<file path="config.mk">
export PLATFORM = ihp-sg13g2
export DESIGN_NAME = axil_reg_master
export DESIGN_NICKNAME = d
export VERILOG_FILES = /design/src/rtl/hpu_axil_pkg.sv /design/src/rtl/axil_reg_master.sv
export SDC_FILE = /design/constraint.sdc
export NUM_CORES = 1
export LEC_CHECK = 0
export ABC_AREA = 0
export BUFFER_PORTS_ARGS = -buffer_cell sg13g2_buf_2
export CORE_MARGIN = 22
export CORE_UTILIZATION = 51
export DETAILED_ROUTE_END_ITERATION = 16
export HOLD_SLACK_MARGIN = 0.08
export PLACE_DENSITY = 0.88
export SYNTH_ARGS = -nofsm -noshare
export SYNTH_HDL_FRONTEND = slang
export SYNTH_SLANG_ARGS = --single-unit
</file>
<file path="constraint.sdc">
create_clock -name clk -period 3.7 [get_ports clk]
set_input_delay 0.185 -clock clk [delete_from_list [all_inputs] [get_ports clk]]
set_output_delay 0.185 -clock clk [all_outputs]
set_load 0.05 [all_outputs]
</file>
<file path="src/rtl/hpu_axil_pkg.sv">
// hpu_axil_pkg: shared state encoding and AXI4-Lite constants for the register master
package hpu_axil_pkg;
  typedef enum logic [2:0] {IDLE, WADDR, WRESP, RADDR, RDATA, RSP} state_t;
  localparam logic [1:0] RESP_OKAY = 2'b00;
  localparam logic [127:0] WSTRB_ALL = '1;
endpackage

</file>
<file path="src/rtl/axil_reg_master.sv">
// axil_reg_master: single-outstanding AXI4-Lite register initiator; define AXIL_MASTER_TIMEOUT_EN to abort stalled phases after TIMEOUT cycles
module axil_reg_master
  import hpu_axil_pkg::*;
#(
  parameter int ADDR_W  = 32,
  parameter int DATA_W  = 32,
  parameter int TIMEOUT = 255
) (
  input  logic                clk,
  input  logic                rst,
  input  logic                cmd_valid,
  output logic                cmd_ready,
  input  logic                cmd_write,
  input  logic [ADDR_W-1:0]   cmd_addr,
  input  logic [DATA_W-1:0]   cmd_wdata,
  output logic                rsp_valid,
  input  logic                rsp_ready,
  output logic [DATA_W-1:0]   rsp_rdata,
  output logic                rsp_err,
  output logic [ADDR_W-1:0]   M_AXI_AWADDR,
  output logic                M_AXI_AWVALID,
  input  logic                M_AXI_AWREADY,
  output logic [DATA_W-1:0]   M_AXI_WDATA,
  output logic [DATA_W/8-1:0] M_AXI_WSTRB,
  output logic                M_AXI_WVALID,
  input  logic                M_AXI_WREADY,
  input  logic [1:0]          M_AXI_BRESP,
  input  logic                M_AXI_BVALID,
  output logic                M_AXI_BREADY,
  output logic [ADDR_W-1:0]   M_AXI_ARADDR,
  output logic                M_AXI_ARVALID,
  input  logic                M_AXI_ARREADY,
  input  logic [DATA_W-1:0]   M_AXI_RDATA,
  input  logic [1:0]          M_AXI_RRESP,
  input  logic                M_AXI_RVALID,
  output logic                M_AXI_RREADY
);
  state_t state;
  logic [ADDR_W-1:0] addr_q;
  logic [DATA_W-1:0] data_q;
  logic aw_done, w_done, aw_nx, w_nx, tmo;
  assign aw_nx = aw_done | (M_AXI_AWVALID & M_AXI_AWREADY);
  assign w_nx = w_done | (M_AXI_WVALID & M_AXI_WREADY);
  assign cmd_ready = (state == IDLE);
  assign M_AXI_AWADDR = addr_q;
  assign M_AXI_ARADDR = addr_q;
  assign M_AXI_WDATA = data_q;
  assign M_AXI_WSTRB = WSTRB_ALL[DATA_W/8-1:0];
`ifdef AXIL_MASTER_TIMEOUT_EN
  localparam int CW = $clog2(TIMEOUT + 1);
  logic [CW-1:0] tmo_cnt;
  logic adv;
  assign adv = (state == WADDR && aw_nx && w_nx) || (state == RADDR && M_AXI_ARREADY);
  assign tmo = (state != IDLE) && (state != RSP) && (tmo_cnt == CW'(TIMEOUT - 1));
  // phase watchdog: restarts on every phase entry, counts cycles spent waiting on the slave
  always_ff @(posedge clk or posedge rst)
    if (rst) tmo_cnt <= '0;
    else tmo_cnt <= (state == IDLE || state == RSP || adv) ? '0 : tmo_cnt + 1'b1;
`else
  assign tmo = 1'b0;
`endif
  // transaction sequencer: one outstanding access, every channel and response output registered
  always_ff @(posedge clk or posedge rst) begin
    if (rst) begin
      state <= IDLE;
      addr_q <= '0;
      data_q <= '0;
      aw_done <= 1'b0;
      w_done <= 1'b0;
      M_AXI_AWVALID <= 1'b0;
      M_AXI_WVALID <= 1'b0;
      M_AXI_BREADY <= 1'b0;
      M_AXI_ARVALID <= 1'b0;
      M_AXI_RREADY <= 1'b0;
      rsp_valid <= 1'b0;
      rsp_rdata <= '0;
      rsp_err <= 1'b0;
    end else begin
      case (state)
        IDLE: if (cmd_valid) begin
          addr_q <= cmd_addr & ~ADDR_W'(3);
          data_q <= cmd_wdata;
          aw_done <= 1'b0;
          w_done <= 1'b0;
          rsp_rdata <= '0;
          rsp_err <= 1'b0;
          M_AXI_AWVALID <= cmd_write;
          M_AXI_WVALID <= cmd_write;
          M_AXI_ARVALID <= !cmd_write;
          state <= cmd_write ? WADDR : RADDR;
        end
        WADDR: begin
          aw_done <= aw_nx;
          w_done <= w_nx;
          M_AXI_AWVALID <= M_AXI_AWVALID && !M_AXI_AWREADY && !tmo;
          M_AXI_WVALID <= M_AXI_WVALID && !M_AXI_WREADY && !tmo;
          if (aw_nx && w_nx) begin
            M_AXI_BREADY <= 1'b1;
            state <= WRESP;
          end else if (tmo) begin
            rsp_err <= 1'b1;
            rsp_valid <= 1'b1;
            state <= RSP;
          end
        end
        WRESP: if (M_AXI_BVALID || tmo) begin
          M_AXI_BREADY <= 1'b0;
          rsp_err <= !M_AXI_BVALID || (M_AXI_BRESP != RESP_OKAY);
          rsp_valid <= 1'b1;
          state <= RSP;
        end
        RADDR: if (M_AXI_ARREADY || tmo) begin
          M_AXI_ARVALID <= 1'b0;
          M_AXI_RREADY <= M_AXI_ARREADY;
          rsp_err <= !M_AXI_ARREADY;
          rsp_valid <= !M_AXI_ARREADY;
          state <= M_AXI_ARREADY ? RDATA : RSP;
        end
        RDATA: if (M_AXI_RVALID || tmo) begin
          M_AXI_RREADY <= 1'b0;
          rsp_rdata <= M_AXI_RVALID ? M_AXI_RDATA : '0;
          rsp_err <= !M_AXI_RVALID || (M_AXI_RRESP != RESP_OKAY);
          rsp_valid <= 1'b1;
          state <= RSP;
        end
        RSP: if (rsp_ready) begin
          rsp_valid <= 1'b0;
          state <= IDLE;
        end
        default: state <= IDLE;
      endcase
    end
  end
endmodule

</file>
# Word-level counts from Yosys, hierarchy flattened
# Cells that the tools add are included.
[word_totals]
reg_bits = 106
input_bits = 110
[op_classes]
bitwise_logic = 4
muxes = 34
eq_ne = 11
n_reduce_logical = 30
[ops]
columns = ["operator", "count"]
rows = [
  ["$mux W32", 2],
  ["$pmux W32 S2", 1],
  ["$mux W3", 6],
  ["$pmux W3 S6", 1],
  ["$mux W1", 14],
  ["$pmux W1 S2", 7],
  ["$reduce_bool A2 Y1", 7],
  ["$ne A2 B2 Y1 const B", 6],
  ["$reduce_and A3 Y1", 4],
  ["$reduce_and A5 Y1", 2],
  ["$pmux W1 S4", 2],
  ["$reduce_bool A4 Y1", 2],
  ["$eq A3 B2 Y1 const B", 2],
  ["$eq A3 B3 Y1 const B", 2],
  ["$logic_not A1 Y1", 6],
  ["$reduce_and A6 Y1", 1],
  ["$reduce_and A2 Y1", 2],
  ["$eq A3 B1 Y1 const B", 1],
  ["$logic_and A1 B1 Y1", 3],
  ["$logic_not A3 Y1", 1],
  ["$and A1 B1 Y1", 2],
  ["$logic_or A1 B1 Y1", 2],
  ["$mux W2", 1],
  ["$or A1 B1 Y1", 2],
]

# Logic depth before layout (Yosys ltp)
# Gate-level depths: netlist of run 1.
[logic_depth]
depth_word = 5
mapped_depth = 7
depth_no_buf = 4

# Worst setup path after synthesis of run 1
# OpenSTA, ideal clock, no wires.
[synth_path]
path_kind = "register -> output"
startpoint = "register state[1]"
endpoint = "output cmd_ready"
path_slack_ps = 2750
arrival_time_ps = 765
path_buffers = 1
stages_incl_launch_ff = 4
path_cell_list = "dfrbpq_1 buf_1 or2_1 nor2_1"
[synth_between]
elab_chain_cells = 1
[synth_rtl]
columns = ["element", "line_no", "text"]
rows = [
  ["start, declared", "axil_reg_master.sv:38", "state_t state;"],
  ["start signal, assigned", "axil_reg_master.sv:90", "state <= cmd_write ? WADDR : RADDR;"],
  ["start signal, assigned", "axil_reg_master.sv:117", "state <= M_AXI_ARREADY ? RDATA : RSP;"],
  ["$logic_not A3 Y1", "axil_reg_master.sv:44", "assign cmd_ready = (state == IDLE);"],
  ["end, declared", "axil_reg_master.sv:12", "output logic cmd_ready,"],
]
# No other way between the ends.

# Worst setup path in the final report of run 1
[layout_path]
startpoint = "register state[2]"
endpoint = "register addr_q[25], in the netlist M_AXI_ARADDR[25]"
[layout_between]
elab_chain_cells = 2
[layout_rtl]
columns = ["element", "line_no", "text"]
rows = [
  ["$logic_not A3 Y1", "axil_reg_master.sv:79", "case (state)"],
  ["$reduce_and A2 Y1 (no source line)", "n/a", ""],
  ["end signal, assigned", "axil_reg_master.sv:81", "addr_q <= cmd_addr & ~ADDR_W'(3);"],
  ["end, declared", "axil_reg_master.sv:39", "logic [ADDR_W-1:0] addr_q;"],
]
# No other way between the ends.
# A chain may end at the register's enable or synchronous reset.

==> key figures, run 1 <==
Outcome
  – Status: complete, but fails checks
  – Failing checks: fanout limit

Power
  – Design Power: 5.51 mW
  – PwrDens: 456 nW/um^2
  – Peak supply drop: approximately 0.0047 V
  – Pleak: between 300 and 400 nW

Die
  – Width of the die: 171 um
  – Die footprint: 29400 sq um
  – I/O pin cnt: 250
  – Core area: 15900 sq um
  – N_taps: 0
  – Die height: approximately 170 um
  – Starting density of the core: a little over half
  – FP Rows: 33

Synthesis
  – YS warnings: 1
  – Synthesized area: between 8000 and 9000 sq um
  – Simple logic cell fraction of the synthesized area: about 3.5%
  – Mapped Cells: ~370
  – Main combinational cell family by area after synthesis: multiplexers
  – Most area-hungry cell type in the Yosys netlist: dfrbpq_1
  – Mean Syn Cell Area: ~22 sq um
  – Compound-Gate Fraction of Synth Area: under 10%
  – Ys flop type: dfrbpq_1
  – Synth cell count leaders: dfrbpq_1, mux2_1, inv_1
  – Xor/xnor share of the synthesized area: 0%
  – Seq/Total Area, Yosys: 62.8%
  – Post-synth top area share: between 60% and 70%
  – Cells taking the most area after synthesis: dfrbpq_1, mux2_1, a22oi_1
  – Most numerous cell in the Yosys netlist: dfrbpq_1
  – Synth cell types: 25
  – Number of synthesized register bits: roughly 110
  – Post-synthesis mux area share: 14.7%

Cells and area
  – Fillers: around 570
  – Diodes inserted: 0
  – Final nets: slightly above 800
  – Design area: between 10000 and 15000 sq um
  – Finished Core Util: 76.1%
  – Share of cells above drive strength 1: between 30% and 40%
  – Area growth syn-to-layout: 45.9%

STA
  – Slew Viols, Final: 0
  – Tcrit/Tclk final: a little under half
  – Worst-Margin Slew: ~500 ps
  – Setup violations, final: 0
  – Fin crit period: approximately 1700 ps
  – Max-slew headroom: roughly four fifths
  – Final WS setup: about 2000 ps
  – Setup_tns: 0 ps
  – Unrepaired setup endpoints after global routing: no
  – Clock skew: a little over 6 ps
  – Max Freq: 590 MHz
  – Fin. Hold Viols: 0
  – Max-fanout violation count: 1

Clock network
  – Clock Latency Late Sink: roughly 330 ps
  – Longest Clk Path Bufs: 2
  – Num CTS Buffers: 17
  – CTS tree: done
  – Setup Fix Bufs, Post-CTS: 0
  – H-tree Lvls: 4
  – # hold bufs at CTS: between 90 and 100
  – Post_cts resized: 0
  – Cell chosen for the clock root: buf_4
  – Clk sinks: roughly 110
  – Clock slew at reported path FFs: ~40 ps

Critical path
  – R2R depth: 6
  – Worst flop-to-flop path endpoint: M_AXI_ARADDR[25]$_DFFE_PP0P_
  – Arr. time, crit path: around 1900 ps
  – Reg2reg setup slack: 2010 ps
  – Crit-path max FO: 8
  – Setup CP Type: register to register
  – Critical R2R Launch: state[2]$_DFFE_PP0P_
  – CP Capture Type: register
  – Crit path capture: M_AXI_ARADDR[25]$_DFFE_PP0P_
  – Critical path launch point type: register
  – Crit path launch: state[2]$_DFFE_PP0P_
  – CP Data Required Time: about 3900 ps

Global route
  – First-pass GRT wire length: 35000 um
  – Congestion Overflow GR: 0
  – Vias in the first global route: about 4300
  – GRT Overall Usage: around 11%
  – Initial antenna violation count: 0
  – Largest net degree at the start of global routing: 17

Min path
  – Worst hold stages: 4
  – HP Class: input pin to register

Detailed routing
  – Final WL: 24600 um
  – Metal2 Wirelength: roughly 14000 um
  – First-pass detailed-route iteration total: 4
  – Routed Metal3 length: between 9000 and 10000 um
  – Vias per cell: just under 6
  – Final ANT Viol Nets: 0
  – Metal4 routed WL: about 1400 um
  – Avg WL per Cell: between 30 and 40 um
  – Vias: roughly 4200
  – DR DRC count: 0
  – DRT iter0 DRCs: approximately 280

Place
  – RePlAce Congestion: between 0.6 and 0.7
  – Post-DP Area: just over 10000 sq um
  – DP Worst Slack: a little over 2000 ps
  – DP HPWL: 17200 um
  – Port Buffers: around 240

Flow run
  – Max-cap viol count: 0
## cells by family after synthesis
group                  count (synthesis)
AO/OA/AOI/OAI                         64
buffers and inverters                 97
flip-flops                           106
multiplexers                          66
other                                  2
AND/OR/NAND/NOR                       33
## critical path, cell delays in order (launching register included)
cell	delay (ps)
dfrbpq_1	200
inv_1	120
nand3_1	460
buf_1	250
buf_1	180
buf_1	180
mux2_1	180
## final cells by class
type	instances	area (sq um)	share of cell area [%]
Inverter	41	223	1.85
Timing Repair Buffer	373	4010	33.2
Clock inverter	6	32.7	0.271
Clock buffer	17	392	3.25
Multi-Input combinational cell	163	2160	17.9
Tie cell	8	58.1	0.481
Sequential cell	106	5190	43.0
## layout by cell type, fill, tap and decap left out, drive strengths merged, types with 4 or more instances in the layout
cell type	n
dlygate4sd3	96
tielo	4
inv	47
buf	294
a21oi	12
tiehi	4
nor2	7
mux2	65
nand2b	9
a22oi	37
dfrbpq	106
o21ai	13
nand2	9
## stage by stage
step | cells | hold WS [ps]
finish | 714 | 110
CTS | 714 | 92.4
detailed placement | 595 | 295
global route | 714 | 108
global placement | 595 | 291
floorplan | 374 | 281
## state kept, by name (all words and copies together) (netlist names), 3 cells and up
register and count:
rsp_rdata 32, state 3, M_AXI_ARADDR 30, M_AXI_WDATA 32
## power by group
part / total (mW) / switching (mW) / internal, mW
Clock: 0.605 / 0.273 / 0.331
Combinational: 2.40 / 1.63 / 0.767
Sequential: 2.50 / 0.235 / 2.27
## how the worst min path moves through the flow
| stage | start | to | slack [ps] |
|---|---|---|---|
| 5_1_grt | rsp_ready | rsp_valid$_DFFE_PP0P_ | 110 |
| 6_report | M_AXI_AWREADY | M_AXI_AWVALID$_DFFE_PP0P_ | 110 |
| 4_1_cts | M_AXI_AWREADY | M_AXI_AWVALID$_DFFE_PP0P_ | 90 |
| 3_3_place_gp | M_AXI_ARVALID$_DFFE_PP0P_ | M_AXI_ARVALID$_DFFE_PP0P_ | 290 |
| 2_1_floorplan | aw_done$_DFFE_PP0P_ | aw_done$_DFFE_PP0P_ | 280 |
| 3_5_place_dp | rsp_valid$_DFFE_PP0P_ | rsp_valid$_DFFE_PP0P_ | 300 |
## routing by layer
metal / global-route usage [%] / share of wire (%)
Metal2: 31.2 / 56
Metal3: 15.2 / 39
Metal4: 0.571 / 5.6
Metal5: 0 / 0
No activity file was read; power rests on OpenSTA's default activity.
==> run 2: changes to the inputs <==
Settings changed: CORE_UTILIZATION 51 to 47, PLACE_DENSITY 0.88 to 0.82.
Clock period 3.7 ns to 1.6 ns, I/O delays scaled along.
==> run 2 against run 1 <==
  * The flow still finishes with violations (fanout limit)
  * Flip-flop and latch count unchanged
  * Sequential share of layout area down 0.81 points
  * Sequential power up 130%
  * Power up 130%
  * Routed wire length down 1.3%
  * Via count down 1.3%
  * Final cell count up 1.8%
  * Core utilization down 3.8 points
  * Cell area up 1.9%
  * Critical endpoint is now M_AXI_ARADDR[10]$_DFFE_PP0P_
  * Largest power group unchanged
  * Highest routed layer unchanged
==> key figures, run 2 (synthesized netlist as in run 1, its figures left out) <==
Outcome
  – Status: complete, but fails checks
  – Failing checks: fanout limit

STA
  – Max Freq: 758 MHz (+29%)
  – Max-fanout violation count: 1 (unchanged)
  – Slew Viols, Final: 0 (unchanged)
  – Setup violations, final: 0 (unchanged)
  – Final WS setup: 281 ps (-1720 ps)
  – Fin crit period: 1320 ps (-376 ps)
  – Tcrit/Tclk final: 82.4% (+37 points)
  – Unrepaired setup endpoints after global routing: no
  – Worst-Margin Slew: 385 ps (-128 ps)
  – Max-slew headroom: 84.6% (+5.1 points)
  – Clock skew: 7.27 ps (+1.04 ps)
  – Setup_tns: 0 ps (unchanged)
  – Fin. Hold Viols: 0 (unchanged)

Flow run
  – Max-cap viol count: 0 (unchanged)

Critical path
  – Crit-path max FO: 7 (-1)
  – Reg2reg setup slack: 280 ps (-1720 ps)
  – Crit path launch: state[0]$_DFFE_PP0P_
  – CP Capture Type: register
  – Setup CP Type: register to register
  – CP Data Required Time: 1810 ps (-2100 ps)
  – Critical path launch point type: register
  – Arr. time, crit path: 1530 ps (-370 ps)
  – Critical R2R Launch: state[0]$_DFFE_PP0P_

Clock network
  – CTS tree: done
  – Clock Latency Late Sink: 340 ps (about the same)
  – Clk sinks: 106 (unchanged)
  – Cell chosen for the clock root: buf_4
  – Longest Clk Path Bufs: 2 (unchanged)
  – Num CTS Buffers: 17 (unchanged)
  – H-tree Lvls: 4 (unchanged)
  – Clock slew at reported path FFs: 40 ps (about the same)

Place
  – DP HPWL: 17000 um (-1.2%)
  – DP Worst Slack: 274 ps (-1770 ps)
  – Port Buffers: 239 (unchanged)
  – Inst Count DP: 599 (+0.67%)
  – RePlAce Congestion: 0.623 (-1.5%)

Detailed routing
  – Final ANT Viol Nets: 0 (unchanged)
  – DRT iter0 DRCs: 218 (-23%)
  – Vias: 4131 (-1.3%)
  – First-pass detailed-route iteration total: 4 (unchanged)
  – Avg WL per Cell: 33.4 um (-3.1%)
  – Vias per cell: 5.68 (-3.1%)
  – DR DRC count: 0 (unchanged)
  – Final WL: 24300 um (-1.3%)

Global route
  – First-pass GRT wire length: 34400 um (-1.6%)
  – Congestion Overflow GR: 0 (unchanged)
  – GRT Overall Usage: 10.3% (-0.91 points)
  – Largest net degree at the start of global routing: 17 (unchanged)
  – Vias in the first global route: 4187 (-2.2%)
  – Initial antenna violation count: 0 (unchanged)

Cells and area
  – Area of the multi-input gates: 2160 sq um (unchanged)
  – Most common cell after layout, fill and taps aside: buf_2
  – Non-filler cells, final: 727 (+1.8%)
  – Fillers: 663 (+16%)
  – Finished Core Util: 72.3% (-3.8 points)
  – Diodes inserted: 0 (unchanged)
  – Most frequent cells in the layout: buf_2, dfrbpq_1, dlygate4sd3_1, mux2_1, inv_1
  – Area growth syn-to-layout: 48.7%
  – Final nets: 833 (+1.6%)
  – Share of cells above drive strength 1: 36.9% (+0.73 points)
  – Register area: 5190 sq um (unchanged)

Die
  – Core area: 17000 sq um (+7.3%)
  – Die footprint: 31200 sq um (+6.3%)
  – Die height: 177 um (+3.1%)
  – I/O pin cnt: 250 (unchanged)
  – Width of the die: 177 um (+3.1%)
  – Starting density of the core: 48.6% (-3.6 points)
  – N_taps: 0 (unchanged)
  – FP Rows: 34 (+3.0%)

Power
  – PwrDens: 1030 nW/um^2 (+130%)
  – Peak supply drop: 0.0163 V (+250%)
  – Design Power: 12.7 mW (+130%)
  – Pleak: 424 nW (+16%)

Min path
  – HP Class: input pin to register
  – Worst Hold Launch: M_AXI_RVALID
[run 2: worst max-delay path, stage by stage, from the launching register on]
cell	delay (ps)
dfrbpq_1	240
nor2_2	110
nand3_1	350
buf_4	200
buf_1	130
mux2_1	170
[run 2: area by class of cell]
type	instances	area share, %
Inverter	41	1.83
Tie cell	8	0.472
Timing Repair Buffer	386	34.5
Sequential cell	106	42.2
Clock inverter	6	0.265
Multi-Input combinational cell	163	17.6
Clock buffer	17	3.19
[run 2: power breakdown]
part           total [mW]  switching [mW]  internal, mW
combinational        5.58            3.74          1.85
sequential           5.76           0.508          5.25
clock                1.38           0.617         0.766
[run 2: metrics by stage]
step / instance area [sq um] / hold WS [ps]
after floorplan: 8320 / 191
after global placement: 10200 / 256
after detailed placement: 10200 / 260
after CTS: 12300 / 88.9
after global routing: 12300 / 85.3
final: 12300 / 107
[run 2: per-layer routing]
metal	global-route usage [%]	part of all wire (%)	wire, um
Metal5	0	0	0
Metal3	13.8	38	9230
Metal4	0.964	6.1	1480
Metal2	28.5	56	13500
[run 2: repair_timing]
item | CTS | global route
hold buffers | 105 | 0
setup buffers | 0 | 0
endpoints found under the hold margin | 107 | 0
resized for setup | 0 | 0
[run 2: final timing paths]
kind / to / cells past startpoint
setup / recovery: M_AXI_ARADDR[10]$_DFFE_PP0P_ / 5
hold / removal: rsp_err$_DFFE_PP0P_ / 4
setup reg to reg: M_AXI_ARADDR[10]$_DFFE_PP0P_ / 5
hold reg to reg: rsp_valid$_DFFE_PP0P_ / 2
max in group asynchronous: w_done$_DFFE_PP0P_ / 5
min in group asynchronous: M_AXI_ARADDR[6]$_DFFE_PP0P_ / 3
==> run 3: changes to the inputs <==
Settings changed: CORE_UTILIZATION 47 to 43, PLACE_DENSITY 0.82 to 0.79.
Clock period 1.6 ns to 1.1 ns, I/O delays scaled along.
==> run 3 against run 2 <==
  * The flow still finishes with violations (fanout limit)
  * Worst hold slack better by 150 ps
  * Sequential power rose by 45%
  * Highest routed layer unchanged
  * Critical path depth is 1 higher
  * Worst setup slack worse by 210 ps
  * Register-to-register slack lost 210 ps
  * First-iteration DRC count is 13% higher
  * Clock power increased by 48%
  * Critical endpoint is now M_AXI_WDATA[0]$_DFFE_PP0P_
  * Count of clock-buffer cells in the layout unchanged
==> key figures, run 3 (synthesized netlist as in run 1, its figures left out) <==
Outcome
  – Status: complete, but fails checks
  – Failing checks: fanout limit

Critical path
  – CP Data Required Time: 1320 ps (-490 ps)
  – Critical path's slowest cell: dfrbpq_1
  – CP Cell Sequence: nor2_2, nand3_1, buf_4, buf_4, buf_4, mux2_1
  – Arr. time, crit path: 1250 ps (-280 ps)
  – CP Capture Type: register
  – Setup CP Type: register to register
  – Critical path launch point type: register
  – Cell mode on critical path: buf_4
  – Max incr delay on CP: 220 ps (-130 ps)
  – Crit-path max FO: 8 (+1)

Detailed routing
  – Metal2 Wirelength: 14100 um (+4.3%)
  – Final WL: 24700 um (+1.8%)
  – Final ANT Viol Nets: 0 (unchanged)
  – DR DRC count: 0 (unchanged)
  – Vias per cell: 5.63 (-0.91%)
  – First-pass detailed-route iteration total: 4 (unchanged)
  – Metal4 routed WL: 1130 um (-23%)
  – Avg WL per Cell: 33.4 um (+0.12%)
  – Routed Metal3 length: 9430 um (+2.2%)
  – Vias: 4161 (+0.73%)
  – DRT iter0 DRCs: 247 (+13%)

STA
  – Unrepaired setup endpoints after global routing: no
  – Max-slew headroom: 90.2% (+5.5 points)
  – Fin crit period: 1030 ps (-287 ps)
  – Setup_tns: 0 ps (unchanged)
  – Fin. Hold Viols: 0 (unchanged)
  – Min Hold Slack: 256 ps (+149 ps)
  – Clock skew: 4.08 ps (-3.19 ps)
  – Slew Viols, Final: 0 (unchanged)
  – Tcrit/Tclk final: 93.8% (+11 points)
  – Worst-Margin Slew: 246 ps (-139 ps)
  – Setup violations, final: 0 (unchanged)
  – Max Freq: 969 MHz (+28%)
  – Max-fanout violation count: 1 (unchanged)

Place
  – RePlAce Congestion: 0.623 (about the same)
  – DP HPWL: 17100 um (+0.41%)
  – Port Buffers: 239 (unchanged)

Global route
  – Vias in the first global route: 4370 (+4.4%)
  – Largest net degree at the start of global routing: 17 (unchanged)
  – First-pass GRT wire length: 36000 um (+4.5%)
  – Initial antenna violation count: 0 (unchanged)
  – Congestion Overflow GR: 0 (unchanged)
  – GRT Overall Usage: 9.94% (-0.38 points)

Power
  – Logic pwr share: 44.1% (+0.2 points)
  – PwrDens: 1490 nW/um^2 (+44%)
  – Pleak: 525 nW (+24%)
  – Seq pwr share: 45.0% (-0.2 points)
  – Clk pwr share: 11.0% (about the same)
  – P_sw: 7.14 mW (+47%)
  – Peak supply drop: 0.0227 V (+39%)
  – Int Power: 11.5 mW (+46%)
  – Sw Share: 38.3% (+0.084 points)

Die
  – N_taps: 0 (unchanged)
  – Core area: 18800 sq um (+10%)
  – Die footprint: 33400 sq um (+6.9%)
  – Die height: 183 um (+3.4%)
  – I/O pin cnt: 250 (unchanged)
  – FP Rows: 36 (+5.9%)
  – Starting density of the core: 44.0% (-4.6 points)
  – Width of the die: 183 um (+3.4%)

Clock network
  – Cell chosen for the clock root: buf_4
  – Num CTS Buffers: 17 (unchanged)
  – CTS tree: done
  – Clk sinks: 106 (unchanged)
  – Longest Clk Path Bufs: 2 (unchanged)
  – H-tree Lvls: 4 (unchanged)
  – Clock slew at reported path FFs: 40 ps (about the same)
  – Clock Latency Late Sink: 340 ps (about the same)
  – Setup Fix Bufs, Post-CTS: 0 (unchanged)

Flow run
  – Max-cap viol count: 0 (unchanged)

Cells and area
  – Most frequent cells in the layout: buf_2, dlygate4sd3_1, dfrbpq_1, mux2_1, inv_1
  – Share of cells above drive strength 1: 38.2% (+1.3 points)
  – Final nets: 845 (+1.4%)
  – Area growth syn-to-layout: 51.2%
  – Diodes inserted: 0 (unchanged)
  – Finished Core Util: 66.5% (-5.7 points)
  – Fillers: 804 (+21%)
  – Most common cell after layout, fill and taps aside: buf_2

Min path
  – HP Class: input pin to register
## run 3: cell types whose count changed in the layout (fill, tap and decap cells not counted), sizes merged
cell	change
buf	+10
dlygate4sd3	+2
## run 3: path summary, 6_finish.rpt
check,startpoint,end,slack [ps],cells past startpoint
worst max-delay path,state[1]$_DFFE_PP0P_,M_AXI_WDATA[0]$_DFFE_PP0P_,70,6
worst min-delay path,M_AXI_RDATA[6],rsp_rdata[6]$_DFFE_PP0P_,260,4
worst max register to register,state[1]$_DFFE_PP0P_,M_AXI_WDATA[0]$_DFFE_PP0P_,70,6
worst min register to register,M_AXI_RREADY$_DFFE_PP0P_,M_AXI_RREADY$_DFFE_PP0P_,300,2
max in group asynchronous,rst,M_AXI_WDATA[25]$_DFFE_PP0P_,310,5
min in group asynchronous,rst,rsp_rdata[19]$_DFFE_PP0P_,430,4
## run 3: repair_timing
item,in CTS,in global routing
endpoints found under the hold margin,111,0
hold buffers,107,0
pin swaps,0,1
endpoints found under the setup margin,1,3
resized for setup,7,8
## run 3: cell type report
| class | count | area [sq um] | area share [%] |
|---|---|---|---|
| Tie cell | 8 | 58.1 | 0.464 |
| Clock buffer | 17 | 392 | 3.13 |
| Sequential cell | 106 | 5200 | 41.5 |
| Multi-Input combinational cell | 163 | 2160 | 17.3 |
| Clock inverter | 6 | 32.7 | 0.261 |
| Timing Repair Buffer | 398 | 4440 | 35.5 |
| Inverter | 41 | 229 | 1.83 |
## run 3: worst max-delay path: cells and delay by family (launching register included)
kind	cells	cell delay, ps
buf+inv	3	390
flops	1	220
mux	1	170
simple gates	2	120
## run 3: power groups by stage
stage | registers (mW) | logic [mW] | clock network [mW]
6_report | 8.38 | 8.22 | 2.04
5_1_grt | 8.53 | 8.57 | 2.23
4_1_cts | 8.35 | 8.12 | 2.08
3_5_place_dp | 8.39 | 7.84 | 0
3_3_place_gp | 8.33 | 7.73 | 0
2_1_floorplan | 10.9 | 3.11 | 0
## run 3: per-stage QoR
step                instances  worst slack (ps)  power, mW  cell area [sq um]
floorplan                 374               189       14.0               8320
global placement          609               103       16.1              10300
detailed placement        609              56.4       16.2              10300
CTS                       739              1.66       18.6              12500
global route              739              4.34       19.3              12500
finish                    739              68.1       18.6              12500
## run 3: per-layer routing
layer | track usage [%] | share of wire [%]
Metal5 | 0 | 0
Metal4 | 0.718 | 4.6
Metal3 | 13.6 | 38
Metal2 | 27.1 | 57
